### config.mk
export PLATFORM = ihp-sg13g2
export DESIGN_NAME = l_outport_ctrl
export DESIGN_NICKNAME = d
export VERILOG_FILES = /design/src/rtl/l_outport_ctrl.sv
export SDC_FILE = /design/constraint.sdc
export NUM_CORES = 1
export LEC_CHECK = 0
export BUFFER_PORTS_ARGS = -buffer_cell sg13g2_buf_2
export CORE_MARGIN = 20
export CORE_UTILIZATION = 40
export CTS_CLUSTER_DIAMETER = 50
export DETAILED_ROUTE_END_ITERATION = 10
export PLACE_DENSITY_LB_ADDON = 0.1
export SYNTH_ARGS = -nofsm -noshare
export SYNTH_HDL_FRONTEND = slang
export SYNTH_SLANG_ARGS = --single-unit
### constraint.sdc
create_clock -name clk -period 2.1 [get_ports clk]
set_clock_uncertainty 0.05 [all_clocks]
set_input_delay 0.315 -clock clk [delete_from_list [all_inputs] [get_ports clk]]
set_output_delay 0.315 -clock clk [all_outputs]
set_load 0.03 [all_outputs]
### src/rtl/l_outport_ctrl.sv
// l_outport_ctrl: packet lock and credit-based flow control for the Local
// output port. It latches the round-robin winner for a whole packet, drives
// the crossbar select and the input pop strobes, and meters flits against
// downstream credits.
module l_outport_ctrl #(
  parameter int CREDITS   = 4,
  parameter int MAX_FLITS = 16
) (
  input  logic       clk,
  input  logic       reset,
  input  logic [2:0] rrp_l_priority_to_cs_i,
  input  logic       rrp_l_priority_n_i,
  input  logic       rrp_l_priority_s_i,
  input  logic       rrp_l_priority_w_i,
  input  logic       rrp_l_priority_e_i,
  input  logic       rrp_l_priority_l_i,
  input  logic       n_flit_valid_i,
  input  logic       s_flit_valid_i,
  input  logic       w_flit_valid_i,
  input  logic       e_flit_valid_i,
  input  logic       n_flit_tail_i,
  input  logic       s_flit_tail_i,
  input  logic       w_flit_tail_i,
  input  logic       e_flit_tail_i,
  input  logic       l_credit_return_i,
  output logic [2:0] cs_l_sel_o,
  output logic       n_pop_o,
  output logic       s_pop_o,
  output logic       w_pop_o,
  output logic       e_pop_o,
  output logic       l_out_valid_o,
  output logic       rr_register_change_order_o,
  output logic       l_busy_o,
  output logic       l_pkt_err_o
);

  localparam int FCW = $clog2(MAX_FLITS + 1);

  localparam logic [2:0] SEL_NONE = 3'b000;
  localparam logic [2:0] SEL_N    = 3'b001;
  localparam logic [2:0] SEL_S    = 3'b010;
  localparam logic [2:0] SEL_W    = 3'b011;
  localparam logic [2:0] SEL_E    = 3'b100;

  localparam logic [3:0]     CREDIT_MAX = 4'(CREDITS);
  localparam logic [FCW-1:0] FLIT_MAX   = FCW'(MAX_FLITS);
  localparam logic [FCW-1:0] FLIT_ONE   = FCW'(1);

  typedef enum logic {
    IDLE,
    LOCKED
  } state_t;

  state_t         state_q, state_d;
  logic [2:0]     sel_q, sel_d;
  logic [3:0]     credit_q, credit_d;
  logic [FCW-1:0] flit_q, flit_d;
  logic           change_q, change_d;
  logic           err_q, err_d;

  logic [3:0]     onehot;
  logic [2:0]     onehot_code;
  logic           grant_ok;
  logic           sel_valid;
  logic           sel_tail;
  logic           transfer;
  logic [FCW-1:0] flit_inc;
  logic           flit_limit;
  logic           release_pkt;

  assign onehot = {rrp_l_priority_e_i, rrp_l_priority_w_i,
                   rrp_l_priority_s_i, rrp_l_priority_n_i};

  // Translate the one-hot winner into the code it is expected to carry
  always_comb begin
    onehot_code = SEL_NONE;
    case (onehot)
      4'b0001: onehot_code = SEL_N;
      4'b0010: onehot_code = SEL_S;
      4'b0100: onehot_code = SEL_W;
      4'b1000: onehot_code = SEL_E;
      default: onehot_code = SEL_NONE;
    endcase
  end

  // A grant is trusted only if code and one-hot agree, L is clear, and the
  // round-robin order is not being rotated this cycle (that grant is stale)
  assign grant_ok = $onehot(onehot) && !rrp_l_priority_l_i &&
                    (rrp_l_priority_to_cs_i == onehot_code) && !change_q;

  // Route the head-of-FIFO status of the locked input
  always_comb begin
    sel_valid = 1'b0;
    sel_tail  = 1'b0;
    case (sel_q)
      SEL_N: begin sel_valid = n_flit_valid_i; sel_tail = n_flit_tail_i; end
      SEL_S: begin sel_valid = s_flit_valid_i; sel_tail = s_flit_tail_i; end
      SEL_W: begin sel_valid = w_flit_valid_i; sel_tail = w_flit_tail_i; end
      SEL_E: begin sel_valid = e_flit_valid_i; sel_tail = e_flit_tail_i; end
      default: begin sel_valid = 1'b0; sel_tail = 1'b0; end
    endcase
  end

  assign transfer    = (state_q == LOCKED) && sel_valid && (credit_q != 4'd0);
  assign flit_inc    = flit_q + FLIT_ONE;
  assign flit_limit  = (flit_inc == FLIT_MAX);
  assign release_pkt = transfer && (sel_tail || flit_limit);

  // Lock/release sequencing, flit counting and the forced-release error flag
  always_comb begin
    state_d  = state_q;
    sel_d    = sel_q;
    flit_d   = flit_q;
    err_d    = err_q;
    change_d = 1'b0;
    case (state_q)
      IDLE: begin
        if (grant_ok) begin
          state_d = LOCKED;
          sel_d   = rrp_l_priority_to_cs_i;
          flit_d  = '0;
        end
      end
      LOCKED: begin
        if (transfer) begin
          flit_d = flit_inc;
        end
        if (release_pkt) begin
          state_d  = IDLE;
          sel_d    = SEL_NONE;
          change_d = 1'b1;
          if (!sel_tail) begin
            err_d = 1'b1;
          end
        end
      end
      default: begin
        state_d = IDLE;
        sel_d   = SEL_NONE;
      end
    endcase
  end

  // Credit bookkeeping: a simultaneous send and return cancel, returns saturate
  always_comb begin
    credit_d = credit_q;
    if (transfer && !l_credit_return_i) begin
      credit_d = credit_q - 4'd1;
    end else if (!transfer && l_credit_return_i && (credit_q != CREDIT_MAX)) begin
      credit_d = credit_q + 4'd1;
    end
  end

  // Steer the pop strobe to the locked input only on a real transfer
  always_comb begin
    n_pop_o = 1'b0;
    s_pop_o = 1'b0;
    w_pop_o = 1'b0;
    e_pop_o = 1'b0;
    if (transfer) begin
      case (sel_q)
        SEL_N:   n_pop_o = 1'b1;
        SEL_S:   s_pop_o = 1'b1;
        SEL_W:   w_pop_o = 1'b1;
        SEL_E:   e_pop_o = 1'b1;
        default: n_pop_o = 1'b0;
      endcase
    end
  end

  // State and bookkeeping registers; reset drops any lock without a rotate pulse
  always_ff @(posedge clk or posedge reset) begin
    if (reset) begin
      state_q  <= IDLE;
      sel_q    <= SEL_NONE;
      credit_q <= CREDIT_MAX;
      flit_q   <= '0;
      change_q <= 1'b0;
      err_q    <= 1'b0;
    end else begin
      state_q  <= state_d;
      sel_q    <= sel_d;
      credit_q <= credit_d;
      flit_q   <= flit_d;
      change_q <= change_d;
      err_q    <= err_d;
    end
  end

  assign cs_l_sel_o                 = sel_q;
  assign l_out_valid_o              = transfer;
  assign rr_register_change_order_o = change_q;
  assign l_busy_o                   = (state_q == LOCKED);
  assign l_pkt_err_o                = err_q;

endmodule

# Word level (Yosys, flattened, before mapping)
# Index checks and enable logic that the tools add are counted.
# word_totals
out_inout_bits	11
inputBits	19
wordCells	72
ff_bits	15
# classes
bitwise_logic	2
n_mux	24
reduce_logical	19
eq_ne	15
n_addsub	6
# op_table
cell	count
$mux 1	12
$pmux 3 s4	1
$mux 5	2
$pmux 5 s2	1
$logic_and 1x1->1	9
$mux 4	2
$pmux 1 s4	2
$eq 3x1->1 const B	2
$eq 3x2->1 const B	2
$mux 3	2
$pmux 3 s2	1
$add 5x1->5 const B	1
$eq 5x5->1 const B	1
$add 1x1->2	2
$add 4x1->4 const B	1
$eq 4x1->1 const B	1
$eq 4x2->1 const B	1
$eq 4x3->1 const B	1
$eq 4x4->1 const B	1
$logic_not 1->1	4
$ne 2x1->1 const B	2
$ne 4x3->1 const B	1
$reduce_and 2->1	2
$reduce_bool 4->1	1
other kinds (10)	11

# Longest topological paths before layout
# depth
word_depth	9
mapped_depth	8
depth_no_buf	5

# Least setup slack after synthesis
# Ideal clock, no wire load.
# synth_timing
path_type	flip-flop to output port
start	reg sel_q[1], in the netlist cs_l_sel_o[1]
end	out e_pop_o
path_slack_ns	0.498
path_buffers	3
arrival_time_ns	1.237
path_stages_with_launch	9
required_time_ns	1.735
cell_sequence	dfrbpq_1 > buf_8 > nor2b_1 > a22oi_1 > a221oi_1 > buf_4 > buf_8 > nand2b_2 > nor3_2
# synth_via
elab_chain_cells	5
elab_cells_between_ends	9
cone_classes	eq/ne (4); mux (3); reduce/logical (2)
# synth_lines
item	line_no	rtl
from (decl)	55	logic [2:0] sel_q, sel_d;
from (signal assigned)	182	sel_q <= sel_d;
$eq 3x3->1, or another cell as far along	95	case (sel_q)
$pmux 1 s4 (*)	95	
$logic_and 1x1->1 (*) (2 in series)	104	assign transfer = (state_q == LOCKED) && sel_valid && (credit_q != 4'd0);
net l_out_valid_o	31	output logic l_out_valid_o,
$mux 1 (*)	160	if (transfer) begin
to (decl)	30	output logic e_pop_o,
# The timed path passes the listed nets; every way through them passes the cells marked *.

# Worst setup path in the final report
# layout_timing
start	reg sel_q[2], in the netlist cs_l_sel_o[2]
end	out s_pop_o
# layout_via
elab_chain_cells	5
elab_cells_between_ends	9
cone_classes	eq/ne (4); mux (3); reduce/logical (2)
# layout_lines
item	line_no	rtl
$eq 3x3->1, or another cell as far along	95	
$pmux 1 s4	95	
$logic_and 1x1->1 (2 in series)	104	
$mux 1 (*)	160	
to (decl)	28	output logic s_pop_o,
# Mark *: on every way between the ends. The rest lies on a longest branch, timed or not.

==> out/qor.txt <==
POWER AND IR DROP
--------------------------------------------------------------------------------------------
Design Power                                                                        0.824 mW
Worst vdd ir                                                                         3.75 mV
Static Leakage                                                                        145 nW
Cell Pwr Density                                                                  382 mW/mm²

GLOBAL ROUTE
--------------------------------------------------------------------------------------------
Wire length of the first global-routing pass                                         5860 µm
Via count of the first global-routing pass                                               959
Number of antenna violations at the first check in global routing                          0
Maximum number of pins on one net before global-route repair                               9
Global routing usage summed across all routing layers                                 0.0475
Total grt overflow                                                                         0

CLOCKING
--------------------------------------------------------------------------------------------
Number of buffers inserted to repair setup after CTS                                       0
TritonCTS clock tree                                                                   built
Total CTS buffers                                                                          5
Number of buffers added to fix hold violations after cts                                   0
Number of buffers on the longest clock path                                                2
Count of instances resized after the clock tree is built                                   0
Root Buffer                                                                     sg13g2_buf_2
Clock latency reported for the late side of the worst-skew pair                      0.17 ns
Clock net sink count                                                                      15
Worst-path clk slew                                                                  0.05 ns
H-tree depth                                                                               2

ROUTING
--------------------------------------------------------------------------------------------
Vias per cell                                                                           5.92
Routed wl Metal3                                                                     1620 µm
# DRC                                                                                      0
Wire length the detailed router placed on Metal2                                     1950 µm
Wirelength, routed                                                                   3630 µm
Final antenna-violating net count                                                          0
Routed Metal4 length                                                                   57 µm
Wire length per cell                                                                 22.7 µm
Drt first pass iters                                                                       4
Total number of vias                                                                     947
DRT iter0 DRCs                                                                            29

FLOORPLAN
--------------------------------------------------------------------------------------------
Effective utilization at floorplan                                                     0.425
Y dimension of the die                                                                108 µm
Die area                                                                          0.0117 mm²
Core box area                                                                    0.00435 mm²
Row count                                                                                 17
Tapcell count                                                                              0
Die width                                                                             108 µm
# IOs                                                                                     30

PLACED DESIGN
--------------------------------------------------------------------------------------------
I/O Buffers                                                                               29
Area after DPL                                                                   0.00211 mm²
Routability congestion estimate                                                        0.514
Half-perimeter wire length of the detailed placement result                          3000 µm
Placed cell count                                                                        154

YOSYS
--------------------------------------------------------------------------------------------
Number of synthesized register bits                                                       15
Basic-gate share of the synthesized area counting and, or, nand and nor cells          0.299
Share of synthesized area occupied by flip-flops and latches                           0.397
Largest family of logic cells by synthesized area                               simple AND/OR/NAND/NOR gates
Distinct cells, synth                                                                     32
Yosys warns                                                                                1
Top FF cell, synth                                                              sg13g2_dfrbpq_1
Post-Synthesis Cell Area                                                         0.00185 mm²
Avg Synthesized Cell Area                                                           15.4 µm²
Instance count of the mapped netlist                                                     120
Complex-gate fraction of the synthesized area                                          0.138
Share of synthesized area spent on multiplexers                                       0.0687
Synthesized net count                                                                    139
Xor and xnor fraction of the mapped netlist area                                      0.0157

STATUS
--------------------------------------------------------------------------------------------
Result of the run                                                               complete, no violations

STA
--------------------------------------------------------------------------------------------
Number of max-fanout violations in the final report                                        0
Fin. Hold Viols                                                                            0
Unrepaired setup endpoints after global routing                                           no
Final critical-path required period                                                  1.74 ns
Slew Limit Headroom                                                                    0.792
Setup tns final                                                                         0 ns
Max Freq                                                                             574 MHz
Final number of max-transition violations                                                  0
Share of the clock period used by the worst path                                       0.829
Final number of setup-violating endpoints                                                  0
Worst Max-Slew Pin Slew                                                             0.522 ns

CRITICAL PATH
--------------------------------------------------------------------------------------------
Data required time of the worst path                                                 1.74 ns
Arrival @ worst endpoint                                                             1.38 ns
FF-to-FF Start                                                                  cs_l_sel_o[2]$_DFFE_PP0P_
Path depth of the worst reg2reg path                                                       8
Critical Setup Path Class                                                       flop to output pin
Endpoint kind of the worst setup timing path                                      output pin
Internal reg-to-reg setup slack                                                      0.43 ns
Maximum fanout count along the critical path                                               7
Capturing point of the worst reg2reg path                                       credit_q[1]$_DFFE_PP0P_
Crit path launch type                                                                   flop

LAYOUT
--------------------------------------------------------------------------------------------
Fraction of final layout cells with drive strength greater than 1                      0.256
Net total in the final layout                                                            180
Non-Filler Instances                                                                     160
Final design utilization                                                               0.496
Antenna diode count                                                                        0
Area Overhead vs Synth                                                                 16.7%
Filler cells                                                                             275
Final design area excluding fillers                                              0.00216 mm²

HOLD PATH
--------------------------------------------------------------------------------------------
Worst Hold Launch                                                               credit_q[3]$_DFFE_PP0P_
Worst Hold Path EP                                                              credit_q[3]$_DFFE_PP0P_
Path type of the worst min-delay path                                           flop to flop
Worst hold path cell count                                                                 1

JOB
--------------------------------------------------------------------------------------------
Max-Cap Viols                                                                              0

-- power by group --
part / switching (mW) / internal (mW) / total [mW]
logic: 0.0986 / 0.0935 / 0.192
clock network: 0.0569 / 0.0483 / 0.105
registers: 0.0493 / 0.477 / 0.526
-- flip-flops by register name (all words and copies together), names as in the netlist --
register	count
credit_q	4
rr_register_change_order_o	1
cs_l_sel_o	3
l_pkt_err_o	1
l_busy_o	1
flit_q	5
-- kinds of logic (layout without fill, tap and decap cells) --
family,Yosys count,count (layout)
flops,15,15
simple gates,55,55
xor+xnor,2,2
buf+inv,18,58
mux,7,7
compound gates,23,23
-- through the flow --
step | hold WS [ns] | setup slack [ns]
floorplan | 0.220 | 0.498
global placement | 0.232 | 0.458
detailed placement | 0.240 | 0.360
CTS | 0.254 | 0.316
global route | 0.264 | 0.171
finish | 0.248 | 0.359
-- metal layers --
metal	share of wire	global-route usage	up-vias
Metal1	-	-	512
Metal2	0.54	0.125	417
Metal3	0.45	0.0719	18
Metal4	0.016	0	0
Metal5	0	0	-
-- placed cells by master, fill, tap and decap left out, types with 3 or more instances in the layout --
master,Yosys,routed
sg13g2_buf_2,1,34
sg13g2_dfrbpq_1,15,15
sg13g2_inv_1,13,14
sg13g2_buf_1,1,10
sg13g2_mux2_1,7,7
sg13g2_nor2b_1,7,7
sg13g2_nand2_1,7,7
sg13g2_nor3_1,7,7
sg13g2_and2_1,6,6
sg13g2_a21o_1,6,6
sg13g2_nand3_1,6,6
sg13g2_a21oi_1,6,6
sg13g2_o21ai_1,5,5
sg13g2_nor2_1,4,4
sg13g2_a221oi_1,3,3
sg13g2_or4_1,3,3
sg13g2_and3_1,3,3
-- synth_stat cells, drive strengths merged, types with 3 or more instances --
cell    number  share of area
dfrbpq      15           0.40
nor2         4          0.016
nand3        6          0.029
buf          5          0.042
nor2b        7          0.034
and2         7          0.035
inv         13          0.038
a21o         6          0.041
or4          4          0.032
nor3         9          0.052
a21oi        7          0.037
nand2        7          0.027
o21ai        5          0.025
mux2         7          0.069
a221oi       3          0.024
and3         3          0.021
-- worst max path at each step --
stage | start | end | slack (ns) | cells past startpoint
after floorplan | cs_l_sel_o[1]$_DFFE_PP0P_ | e_pop_o | 0.50 | 8
after global placement | s_flit_valid_i | flit_q[4]$_DFFE_PP0P_ | 0.46 | 8
after detailed placement | s_flit_valid_i | credit_q[1]$_DFFE_PP0P_ | 0.36 | 8
after CTS | cs_l_sel_o[2]$_DFFE_PP0P_ | s_pop_o | 0.32 | 7
after global routing | cs_l_sel_o[2]$_DFFE_PP0P_ | s_pop_o | 0.17 | 7
final | cs_l_sel_o[2]$_DFFE_PP0P_ | s_pop_o | 0.36 | 7
-- area by class of cell --
cell class	count	area, µm²	area share
timing repair buffer	39	336	0.156
sequential	15	735	0.341
multi-input combinational	87	965	0.447
inverter	13	70.8	0.0328
clock buffer	5	45.4	0.0210
clock inverter	1	5.44	0.00252
-- critical path: stages, from the launching register on --
cell	delay [ns]
sg13g2_dfrbpq_1	0.20
sg13g2_buf_1	0.15
sg13g2_and2_1	0.11
sg13g2_a22oi_1	0.06
sg13g2_a221oi_1	0.34
sg13g2_nand2b_2	0.13
sg13g2_nor3_2	0.08
sg13g2_buf_2	0.13
Note: power is estimated with default switching activity, not from simulation.
